### config.mk
export PLATFORM = asap7
export DESIGN_NAME = cnn_stream_driver
export DESIGN_NICKNAME = d
export VERILOG_FILES = /design/src/rtl/cnn_pkg.sv /design/src/rtl/cnn_sync_fifo.sv /design/src/rtl/cnn_stream_driver.sv
export SDC_FILE = /design/constraint.sdc
export NUM_CORES = 1
export LEC_CHECK = 0
export BUFFER_PORTS_ARGS = -buffer_cell BUFx2_ASAP7_75t_R
export CELL_PAD_IN_SITES_DETAIL_PLACEMENT = 0
export CELL_PAD_IN_SITES_GLOBAL_PLACEMENT = 1
export CORE_MARGIN = 1
export CORE_UTILIZATION = 35
export CORNER = TC
export CTS_BUF_LIST = BUFx8_ASAP7_75t_R
export DETAILED_ROUTE_END_ITERATION = 16
export PLACE_DENSITY = 0.61
export SLEW_MARGIN = 10
export SYNTH_ARGS = -nofsm -noshare
export SYNTH_HDL_FRONTEND = slang
export SYNTH_SLANG_ARGS = --single-unit
### constraint.sdc
# times in ps, capacitances in fF
create_clock -name clk -period 1040 [get_ports clk]
set_clock_uncertainty 5 [all_clocks]
set_input_delay 208 -clock clk [delete_from_list [all_inputs] [get_ports clk]]
set_output_delay 208 -clock clk [all_outputs]
set_load 0.5 [all_outputs]
### src/rtl/cnn_pkg.sv
// cnn_pkg -- definitions shared by the CNN stream driver and its input FIFO.
//   cnn_state_e : driver FSM states (IDLE, FEED, WAIT_DONE, RESULT)
//   CNN_*       : default parameter values
//   cnn_width() : index width for n entries, never less than 1 bit
package cnn_pkg;

  typedef enum logic [1:0] {
    ST_IDLE      = 2'd0,
    ST_FEED      = 2'd1,
    ST_WAIT_DONE = 2'd2,
    ST_RESULT    = 2'd3
  } cnn_state_e;

  localparam int CNN_DATA_W      = 32;
  localparam int CNN_PIXELS      = 784;
  localparam int CNN_NUM_CLASSES = 10;
  localparam int CNN_FIFO_DEPTH  = 16;

  function automatic int cnn_width(input int n);
    return (n > 1) ? $clog2(n) : 1;
  endfunction

endpackage

### src/rtl/cnn_sync_fifo.sv
// cnn_sync_fifo -- single-clock show-ahead FIFO feeding the CNN driver.
// Ports:
//   clk, rstn        clock, async active-low reset (empties the FIFO)
//   i_push/i_wr_data write request and data (ignored when full)
//   i_pop            read request (ignored when empty)
//   o_rd_data        head word, valid whenever o_empty is low
//   o_full/o_empty   occupancy flags
// FIFO_DEPTH must be a power of two so the pointers wrap by overflow.
module cnn_sync_fifo
  import cnn_pkg::*;
#(
  parameter int DATA_W     = CNN_DATA_W,
  parameter int FIFO_DEPTH = CNN_FIFO_DEPTH
) (
  input  logic              clk,
  input  logic              rstn,
  input  logic              i_push,
  input  logic [DATA_W-1:0] i_wr_data,
  input  logic              i_pop,
  output logic [DATA_W-1:0] o_rd_data,
  output logic              o_full,
  output logic              o_empty
);

  localparam int AW = cnn_width(FIFO_DEPTH);

  logic [DATA_W-1:0] r_mem [FIFO_DEPTH];
  logic [AW-1:0]     r_wr_ptr;
  logic [AW-1:0]     r_rd_ptr;
  logic [AW:0]       r_count;
  logic              w_push;
  logic              w_pop;

  assign o_full    = (r_count == (AW+1)'(FIFO_DEPTH));
  assign o_empty   = (r_count == {(AW+1){1'b0}});
  assign w_push    = i_push && !o_full;
  assign w_pop     = i_pop && !o_empty;
  assign o_rd_data = r_mem[r_rd_ptr];

  // Storage array; contents need no reset because the count gates every read.
  always_ff @(posedge clk) begin
    if (w_push) begin
      r_mem[r_wr_ptr] <= i_wr_data;
    end
  end

  // Pointers and occupancy; simultaneous push and pop leave the count unchanged.
  always_ff @(posedge clk or negedge rstn) begin
    if (!rstn) begin
      r_wr_ptr <= {AW{1'b0}};
      r_rd_ptr <= {AW{1'b0}};
      r_count  <= {(AW+1){1'b0}};
    end else begin
      if (w_push) r_wr_ptr <= r_wr_ptr + AW'(1);
      if (w_pop)  r_rd_ptr <= r_rd_ptr + AW'(1);
      case ({w_push, w_pop})
        2'b10:   r_count <= r_count + (AW+1)'(1);
        2'b01:   r_count <= r_count - (AW+1)'(1);
        default: r_count <= r_count;
      endcase
    end
  end

endmodule

### src/rtl/cnn_stream_driver.sv
// cnn_stream_driver -- buffers host pixels and streams one image at a time
// into a CNN core, then holds the classification result for the host.
// Ports:
//   clk, rstn                       clock, async active-low reset
//   s_data/s_valid/s_ready          host pixel stream into the FIFO
//   cnn_start                       high while an image is being fed
//   cnn_din/cnn_din_ready           pixel to the CNN, consumed on ready edges
//   cnn_conv1_done/cnn_done         CNN progress strobes
//   cnn_classes                     CNN class bits, captured on cnn_done
//   res_valid/res_ready             result handshake to the host
//   res_classes/res_idx/res_multi   captured classes and argmax summary
//   underrun/proto_err              sticky error flags (cleared by reset only)
//   img_count                       completed images, wraps at 2^16
// Build option: define CNN_ARGMAX_EN to fill res_idx/res_multi from the
// captured classes; otherwise both are tied to 0.
module cnn_stream_driver
  import cnn_pkg::*;
#(
  parameter int DATA_W      = CNN_DATA_W,
  parameter int PIXELS      = CNN_PIXELS,
  parameter int NUM_CLASSES = CNN_NUM_CLASSES,
  parameter int FIFO_DEPTH  = CNN_FIFO_DEPTH,
  localparam int IDX_W      = cnn_width(NUM_CLASSES)
) (
  input  logic                   clk,
  input  logic                   rstn,
  input  logic [DATA_W-1:0]      s_data,
  input  logic                   s_valid,
  output logic                   s_ready,
  output logic                   cnn_start,
  output logic [DATA_W-1:0]      cnn_din,
  input  logic                   cnn_din_ready,
  input  logic                   cnn_conv1_done,
  input  logic                   cnn_done,
  input  logic [NUM_CLASSES-1:0] cnn_classes,
  output logic                   res_valid,
  input  logic                   res_ready,
  output logic [NUM_CLASSES-1:0] res_classes,
  output logic [IDX_W-1:0]       res_idx,
  output logic                   res_multi,
  output logic                   underrun,
  output logic                   proto_err,
  output logic [15:0]            img_count
);

  localparam int CNT_W = cnn_width(PIXELS + 1);

  cnn_state_e             r_state;
  logic [CNT_W-1:0]       r_pix_cnt;
  logic [DATA_W-1:0]      r_din;
  logic                   r_underrun;
  logic                   r_proto_err;
  logic [15:0]            r_img_count;
  logic                   r_res_valid;
  logic [NUM_CLASSES-1:0] r_res_classes;

  logic                   w_fifo_full;
  logic                   w_fifo_empty;
  logic [DATA_W-1:0]      w_fifo_dout;
  logic                   w_pop;
  logic                   w_capture;
  logic [CNT_W-1:0]       w_cnt_nxt;

  // A pixel is consumed only in FEED; cnn_done and cnn_conv1_done end the
  // feed phase on that same edge, so they suppress the pop.
  assign w_pop     = (r_state == ST_FEED) && cnn_din_ready && !cnn_done &&
                     !cnn_conv1_done && !w_fifo_empty;
  assign w_capture = cnn_done && ((r_state == ST_FEED) || (r_state == ST_WAIT_DONE));
  assign w_cnt_nxt = r_pix_cnt + CNT_W'(1);

  cnn_sync_fifo #(
    .DATA_W     (DATA_W),
    .FIFO_DEPTH (FIFO_DEPTH)
  ) u_fifo (
    .clk       (clk),
    .rstn      (rstn),
    .i_push    (s_valid),
    .i_wr_data (s_data),
    .i_pop     (w_pop),
    .o_rd_data (w_fifo_dout),
    .o_full    (w_fifo_full),
    .o_empty   (w_fifo_empty)
  );

  assign s_ready     = !w_fifo_full;
  assign cnn_start   = (r_state == ST_FEED);
  assign cnn_din     = r_din;
  assign underrun    = r_underrun;
  assign proto_err   = r_proto_err;
  assign img_count   = r_img_count;
  assign res_valid   = r_res_valid;
  assign res_classes = r_res_classes;

  // Image sequencing FSM with its registered outputs.
  always_ff @(posedge clk or negedge rstn) begin
    if (!rstn) begin
      r_state       <= ST_IDLE;
      r_pix_cnt     <= {CNT_W{1'b0}};
      r_din         <= {DATA_W{1'b0}};
      r_underrun    <= 1'b0;
      r_proto_err   <= 1'b0;
      r_img_count   <= 16'd0;
      r_res_valid   <= 1'b0;
      r_res_classes <= {NUM_CLASSES{1'b0}};
    end else begin
      case (r_state)
        ST_IDLE: begin
          if (!w_fifo_empty) begin
            r_state   <= ST_FEED;
            r_pix_cnt <= {CNT_W{1'b0}};
          end
        end
        ST_FEED: begin
          if (cnn_done) begin
            // Early completion: leftover pixels stay queued for the next image.
            r_res_classes <= cnn_classes;
            r_proto_err   <= 1'b1;
            r_res_valid   <= 1'b1;
            r_state       <= ST_RESULT;
          end else if (cnn_conv1_done) begin
            r_state <= ST_WAIT_DONE;
          end else if (cnn_din_ready) begin
            // An empty FIFO still advances the image, padding with zero.
            r_din     <= w_fifo_empty ? {DATA_W{1'b0}} : w_fifo_dout;
            r_pix_cnt <= w_cnt_nxt;
            if (w_fifo_empty) r_underrun <= 1'b1;
            if (w_cnt_nxt == CNT_W'(PIXELS)) r_state <= ST_WAIT_DONE;
          end
        end
        ST_WAIT_DONE: begin
          if (cnn_done) begin
            r_res_classes <= cnn_classes;
            r_res_valid   <= 1'b1;
            r_state       <= ST_RESULT;
          end
        end
        ST_RESULT: begin
          if (res_ready) begin
            r_res_valid <= 1'b0;
            r_img_count <= r_img_count + 16'd1;
            r_state     <= ST_IDLE;
          end
        end
        default: begin
          r_state <= ST_IDLE;
        end
      endcase
    end
  end

`ifdef CNN_ARGMAX_EN
  logic [IDX_W-1:0] r_res_idx;
  logic             r_res_multi;

  function automatic logic [IDX_W-1:0] lowest_set(input logic [NUM_CLASSES-1:0] v);
    logic [IDX_W-1:0] idx;
    idx = {IDX_W{1'b0}};
    // Scan downward so the last hit is the lowest set bit.
    for (int i = NUM_CLASSES - 1; i >= 0; i--) begin
      if (v[i]) idx = IDX_W'(i);
    end
    return idx;
  endfunction

  // Argmax summary, captured together with the class vector.
  always_ff @(posedge clk or negedge rstn) begin
    if (!rstn) begin
      r_res_idx   <= {IDX_W{1'b0}};
      r_res_multi <= 1'b0;
    end else if (w_capture) begin
      r_res_idx   <= lowest_set(cnn_classes);
      // Clearing the lowest set bit leaves something only if two or more were set.
      r_res_multi <= |(cnn_classes & (cnn_classes - NUM_CLASSES'(1)));
    end
  end

  assign res_idx   = r_res_idx;
  assign res_multi = r_res_multi;
`else
  assign res_idx   = {IDX_W{1'b0}};
  assign res_multi = 1'b0;
`endif

endmodule
After elaboration in Yosys (flattened, before gate mapping)
Memories as Yosys holds them, arrays and structs flattened.
Index checks and enable logic that the tools add are counted.
- register bits: 86
- RAM bits: 512
- logic and storage cells: 80
- memories kept: 1
- memories (name ; words ; width ; read ports ; clocked after memory_dff ; write ports ; line ; source):
    u_fifo.r_mem ; 16 ; 32 ; 1 ; 0 ; 1 ; cnn_sync_fifo.sv:27 ; logic [DATA_W-1:0] r_mem [FIFO_DEPTH];
- $add $sub $neg: 6
- eq/ne operators: 16
- multiplexer cells: 20
- bitwise gates (word level): 2
- reduce and logical (&&, ||, !) cells: 24
- operators by type and width (cell ; number):
    10-bit 2-to-1 mux ; 4
    32-bit 2-to-1 mux ; 1
    10-bit one-hot mux with 2 select lines ; 1
    16-bit by 1-bit adder with 16-bit output, second input constant ; 1
    5-bit AND reduction ; 3
    2-bit 2-to-1 mux ; 7
    10-bit by 1-bit adder with 10-bit output, second input constant ; 1
    10-bit == test, second input constant ; 1
    2-bit inequality test, second input constant ; 5
    5-bit one-hot mux with 2 select lines ; 1
    4-bit by 1-bit adder with 4-bit output, second input constant ; 2
    4-bit by 1-bit inequality test with 1-bit output, second input constant ; 2
    2-bit one-hot mux with 4 select lines ; 1
    2-bit == test, second input constant ; 3
    1-bit logical AND ; 6
    2-bit AND reduction ; 3
    2-bit nonzero test ; 3
    5-bit by 1-bit adder with 5-bit output, second input constant ; 1
    5-bit == test, second input constant ; 1
    5-bit logical NOT ; 1
    5-bit by 1-bit subtractor with 5-bit output, second input constant ; 1
    2-bit by 1-bit == test with 1-bit output, second input constant ; 2
    1-bit logical NOT ; 4
    1-bit 2-to-1 mux ; 4
    other kinds (7) ; 9

Depth between registers and ports, before layout
- word-level depth: 8
- mapped depth: 10
- gate-level depth less buffers: 8

Cells and area by module
Synthesis repeated with hierarchy kept, for this count alone.
- cell total of the unflattened synthesis: 3000
- area, all modules: 399.434 sq um
- by module, submodules not included (module ; instances ; cells an instance ; area an instance (sq um) ; seq. area each (sq um)):
    cnn_sync_fifo ; 1 ; 2642 ; 348.462 ; 154.227
    cnn_stream_driver ; 1 ; 358 ; 50.972 ; 27.673

Worst setup path before layout
OpenSTA, ideal clock, no wires.
- path type: input to register
- start: in cnn_done
- end: reg u_fifo.r_count[2]
- arrival: 452.0 ps
- path slack: 574.3 ps
- stages on the path: 9
- path buffers: 1
- cell sequence: OR2x2 -> OR5x1 -> BUFx2 -> NOR2x1 -> FAx1 -> INVx1 -> AND3x1 -> AO21x1 -> XNOR2x2
- longest elaborated chain between the ends: 7
- elaborated cells between the ends (all ways): 9
- ends and longest elaborated chain (element ; line ; source):
    start, declared ; cnn_stream_driver.sv:34 ; input logic cnn_done,
    1-bit logical NOT * ; cnn_stream_driver.sv:66 ; assign w_pop = (r_state == ST_FEED) && cnn_din_ready && !cnn_done &&
    1-bit logical AND * (2 in series) ; cnn_stream_driver.sv:66 ;
    1-bit logical AND * ; cnn_stream_driver.sv:67 ; !cnn_conv1_done && !w_fifo_empty;
    1-bit logical AND * ; cnn_sync_fifo.sv:37 ; assign w_pop = i_pop && !o_empty;
    2-bit by 1-bit == test with 1-bit output or 2-bit == test (tied branches) ; cnn_sync_fifo.sv:56 ; case ({w_push, w_pop})
    5-bit one-hot mux with 2 select lines or 2-bit nonzero test (tied branches) ; n/a ;
    end signal, assigned ; cnn_sync_fifo.sv:57 ; 2'b10: r_count <= r_count + (AW+1)'(1);
    end signal, assigned ; cnn_sync_fifo.sv:58 ; 2'b01: r_count <= r_count - (AW+1)'(1);
    end signal, assigned ; cnn_sync_fifo.sv:59 ; default: r_count <= r_count;
    end, declared ; cnn_sync_fifo.sv:30 ; logic [AW:0] r_count;
Every way passes the cells marked *; elsewhere a longest branch is shown, timed or not.
A chain may end at the register's enable or synchronous reset.

Worst setup path after layout
- start: in s_valid
- end: mem u_fifo.r_mem[6][29] in the netlist's numbering
- longest elaborated chain between the ends: 3
- ends and longest elaborated chain (element ; line ; source):
    start, declared ; cnn_stream_driver.sv:28 ; input logic s_valid,
    1-bit logical AND ; cnn_sync_fifo.sv:36 ; assign w_push = i_push && !o_full;
    1-bit 2-to-1 mux ; cnn_sync_fifo.sv:42 ; if (w_push) begin
    1-bit 2-to-1 mux (not written as such) ; cnn_sync_fifo.sv:43 ; r_mem[r_wr_ptr] <= i_wr_data;
    end, declared ; cnn_sync_fifo.sv:27 ;
No other way between the ends.

==> key figures <==
Run status
  • Run status: finished clean

Routing
  • # DRC: 0
  • Routed Antenna Nets: 0
  • M2 WL: approximately 4100 µm
  • M3 WL: 4590 µm
  • Initial drt markers: between 500 and 600
  • Vias per cell: between 7 and 8
  • Post-Route WL: ~10000 µm
  • Max layer used: M5
  • DR vias: about 28k
  • Drt wl/cell: 2.75 µm
  • Routed wl M4: roughly 800 µm
  • DR pass1 iterations: 4

Job
  • MaxCap Viol Count: 0

Clock network
  • PostCTS Resize Cnt: 0
  • # H-tree levels: 3
  • Bufs on Longest Clock Path: 3
  • Clock transition at the registers of the reported paths: between 10 and 15 ps
  • Root buffer cell: BUFx8
  • CTS Hold Bufs: 0
  • Clock sink count: between 500 and 600
  • Worst-Skew Late Latency: 94 ps
  • Total CTS buffers: 75
  • Setup Buffers After CTS: 0
  • TritonCTS clock tree: done

Cells and area
  • Share of post-route cells with drive strength above 1: about 25%
  • # diodes: 0
  • Layout area overhead: 5.76%
  • Final net count: about 3.2k
  • Post-route insts no fill: 3538
  • Finished Cell Area: 425 µm²

Setup path
  • Worst path max stage delay: 122 ps
  • Setup crit end kind: flip-flop
  • Startpoint Class: input pin
  • CP Data Required Time: ~1100 ps
  • RR Startpoint: u_fifo.r_count[2]$_DFFE_PN0P_
  • Crit path max fanout: 46
  • Critical path class: in -> reg
  • Crit path cell chain: BUFx2 -> INVx1 -> AOI21x1 -> AND4x1 -> BUFx3 -> NOR2x1 -> AO21x1
  • Crit path from: s_valid
  • CP top delay family: simple AND/OR/NAND/NOR gates
  • CP max-delay cell: AND4x1
  • Crit path DAT: 632 ps
  • Bufs and invs on worst path: 3

Global route
  • Vias in the first global route: approximately 24k
  • Largest net degree at the start of global routing: ~180
  • Total global routing overflow: 0
  • All-Layer GR Usage: 8.97%
  • First-pass GRT wire length: around 14000 µm

STA
  • Worst setup margin: roughly 480 ps
  • Worst rel slew slack: 5.66%
  • Fmax: roughly 1800 MHz
  • Final Hold Fails: 0
  • Setup TNS: 0 ps
  • Measured slew at the worst slew-check pin: between 300 and 400 ps
  • Setup violations, final: 0
  • RSZ-0062 raised after global routing: false
  • Final period utilization: 53.4%
  • Minimum clock period: about 560 ps
  • Worst hold slack: around 60 ps
  • Slew Viols, Final: 0

Synthesis
  • Post-Syn Area per Cell: 0.129 µm²
  • Largest cells by area after synthesis: DFFHQNx1 37%, NAND2x1 8.8%, AO21x1 8.7%, DFFASRHQNx1 8.1%, OA211x2 6.6%
  • Synth cell types: 30
  • Mapped Area: roughly 400 µm²
  • Flops & latches, synth: 598
  • Synth top area share: ~37%
  • Sequential fraction of the synthesis area: between 40% and 50%
  • Total number of yosys warnings: 1
  • Leading area contributor after synthesis: DFFHQNx1
  • Cells after Synth: 3125

Floorplanning
  • Die area: roughly 1300 µm²
  • IO Pins: 117
  • Die H: roughly 36 µm
  • Row Count: ~130
  • Initial Util: a little over a third
  • Horiz. Die Dim: ~36 µm
  • Core area: about 1100 µm²

Power and ir drop
  • Switch share: about a third
  • Maximum vdd drop: between 2000 and 2500 µV
  • PD cells: between 8000 and 9000 nW/µm²
  • Reg power frac: 42.7%
  • Pleak: 327 nW
  • Combinational share of power: 41.9%
  • Clk pwr share: between 15 and 20%
  • Internal power: around 2.4 mW
  • Switching Power: 1.18 mW

Place
  • Post-Place Cells: 3404
  • Placed inst area: ~410 µm²
  • Port bufs: 111
  • Detail Placement HPWL: 5450 µm
  • Final Wtd Congestion: 0.539
  • Pre-CTS setup slack: ~400 ps

Worst hold path
  • Hold Path Origin: u_fifo.r_mem[1][15]$_DFFE_PP_
  • Hold Crit Class: reg -> reg
stage by stage:
step / total power [mW] / util [%]
after floorplan: 2.85 / -
after global placement: 3.03 / 35.6
after detailed placement: 3.04 / 35.6
after CTS: 3.58 / 37.2
after global routing: 3.71 / 37.2
final: 3.57 / 37.2
cell type report:
type | count | area, µm²
sequential | 598 | 182
inverter | 310 | 13.6
timing repair buffer | 152 | 12.4
tie | 91 | 3.98
fill | 5403 | 716
tap | 313 | 9.13
clock buffer | 88 | 15.4
clock inverter | 45 | 2.32
multi-input combinational | 1941 | 186
metal layers:
metal	vias to the layer above	track usage, %
M1	10300	-
M2	15700	22.1
M3	1325	17.9
M4	167	1.95
M5	0	1.71
M6	0	0
M7	-	0
final timing paths:
check                                           endpoint  slack (ps)  cells past startpoint
max in group asynchronous        cnn_din[10]$_DFFE_PN0P_         748                      2
min in group asynchronous     res_classes[7]$_DFFE_PN0P_         118                      1
min                        u_fifo.r_mem[1][15]$_DFFE_PP_          60                      2
min reg2reg                u_fifo.r_mem[1][15]$_DFFE_PP_          60                      2
max reg2reg                u_fifo.r_mem[6][29]$_DFFE_PP_         510                      6
max                        u_fifo.r_mem[6][29]$_DFFE_PP_         485                      7
sequential cells by signal, indices dropped and copies added, names as in the netlist:
register / count
u_fifo.r_count: 5
u_fifo.r_mem: 512
u_fifo.r_wr_ptr: 4
u_fifo.r_rd_ptr: 4
underrun: 1
r_state: 2
res_classes: 10
proto_err: 1
res_valid: 1
r_pix_cnt: 10
cnn_din: 32
img_count: 16
cell usage in the layout (no fill, tap or decap):
cell type and count:
AND3x1 41, XNOR2x2 22, AND4x1 38, INVx3 6, NOR2x1 282, OA221x2 1
AND2x2 61, XNOR2x1 2, TIELOx1 5, OR4x1 15, OAI21x1 40, AND5x1 9
INVx2 13, FAx1 1, OA21x2 207, AO221x1 32, INVx4 1, AO31x2 1
DFFHQNx1 512, BUFx3 37, TIEHIx1 86, XOR2x2 1, BUFx10 2, AOI21x1 1
NAND2x1 405, BUFx2 110, BUFx6f 2, AO21x1 401, OR3x1 108, DFFASRHQNx1 86
AO32x1 2, OR5x1 8, BUFx8 88, BUFx24 1, OA211x2 226, INVx1 335
OR2x2 37
logic make-up after synthesis:
group	share of synthesized area, %
flip-flops	45.3
AND/OR/NAND/NOR	22.2
adder cells (fa/ha/maj)	0.0508
buffers and inverters	8.37
XOR/XNOR	1.01
other	0.0218
AO/OA/AOI/OAI	23.1
worst register-to-register path: stages (launching register included):
cell	delay (ps)
DFFASRHQNx1	77
AND4x1	40
AOI21x1	82
AND4x1	132
BUFx3	97
NOR2x1	61
AO21x1	27
cell usage after synthesis, drive strengths merged:
| cell | n |
|---|---|
| AO221 | 32 |
| XOR2 | 1 |
| OA221 | 1 |
| TIELO | 1 |
| OR5 | 8 |
| AND3 | 41 |
| XNOR2 | 24 |
| FA | 1 |
| AO21 | 401 |
| DFFASRHQN | 86 |
| OR3 | 108 |
| AOI21 | 1 |
| BUF | 274 |
| NAND2 | 405 |
| AND4 | 38 |
| NOR2 | 282 |
| AO31 | 1 |
| TIEHI | 1 |
| AND5 | 9 |
| DFFHQN | 512 |
| OR2 | 37 |
| INV | 310 |
| OA21 | 207 |
| OA211 | 226 |
| AO32 | 2 |
| AND2 | 61 |
| OAI21 | 40 |
| OR4 | 15 |
power by group through the flow:
stage,clock [mW],sequential (mW),combinational [mW]
after detailed placement,0,1.55,1.49
after global routing,0.579,1.55,1.58
after global placement,0,1.55,1.48
final,0.547,1.53,1.50
after CTS,0.555,1.53,1.50
after floorplan,0,1.51,1.34
Power figures use the tool's default switching activity.
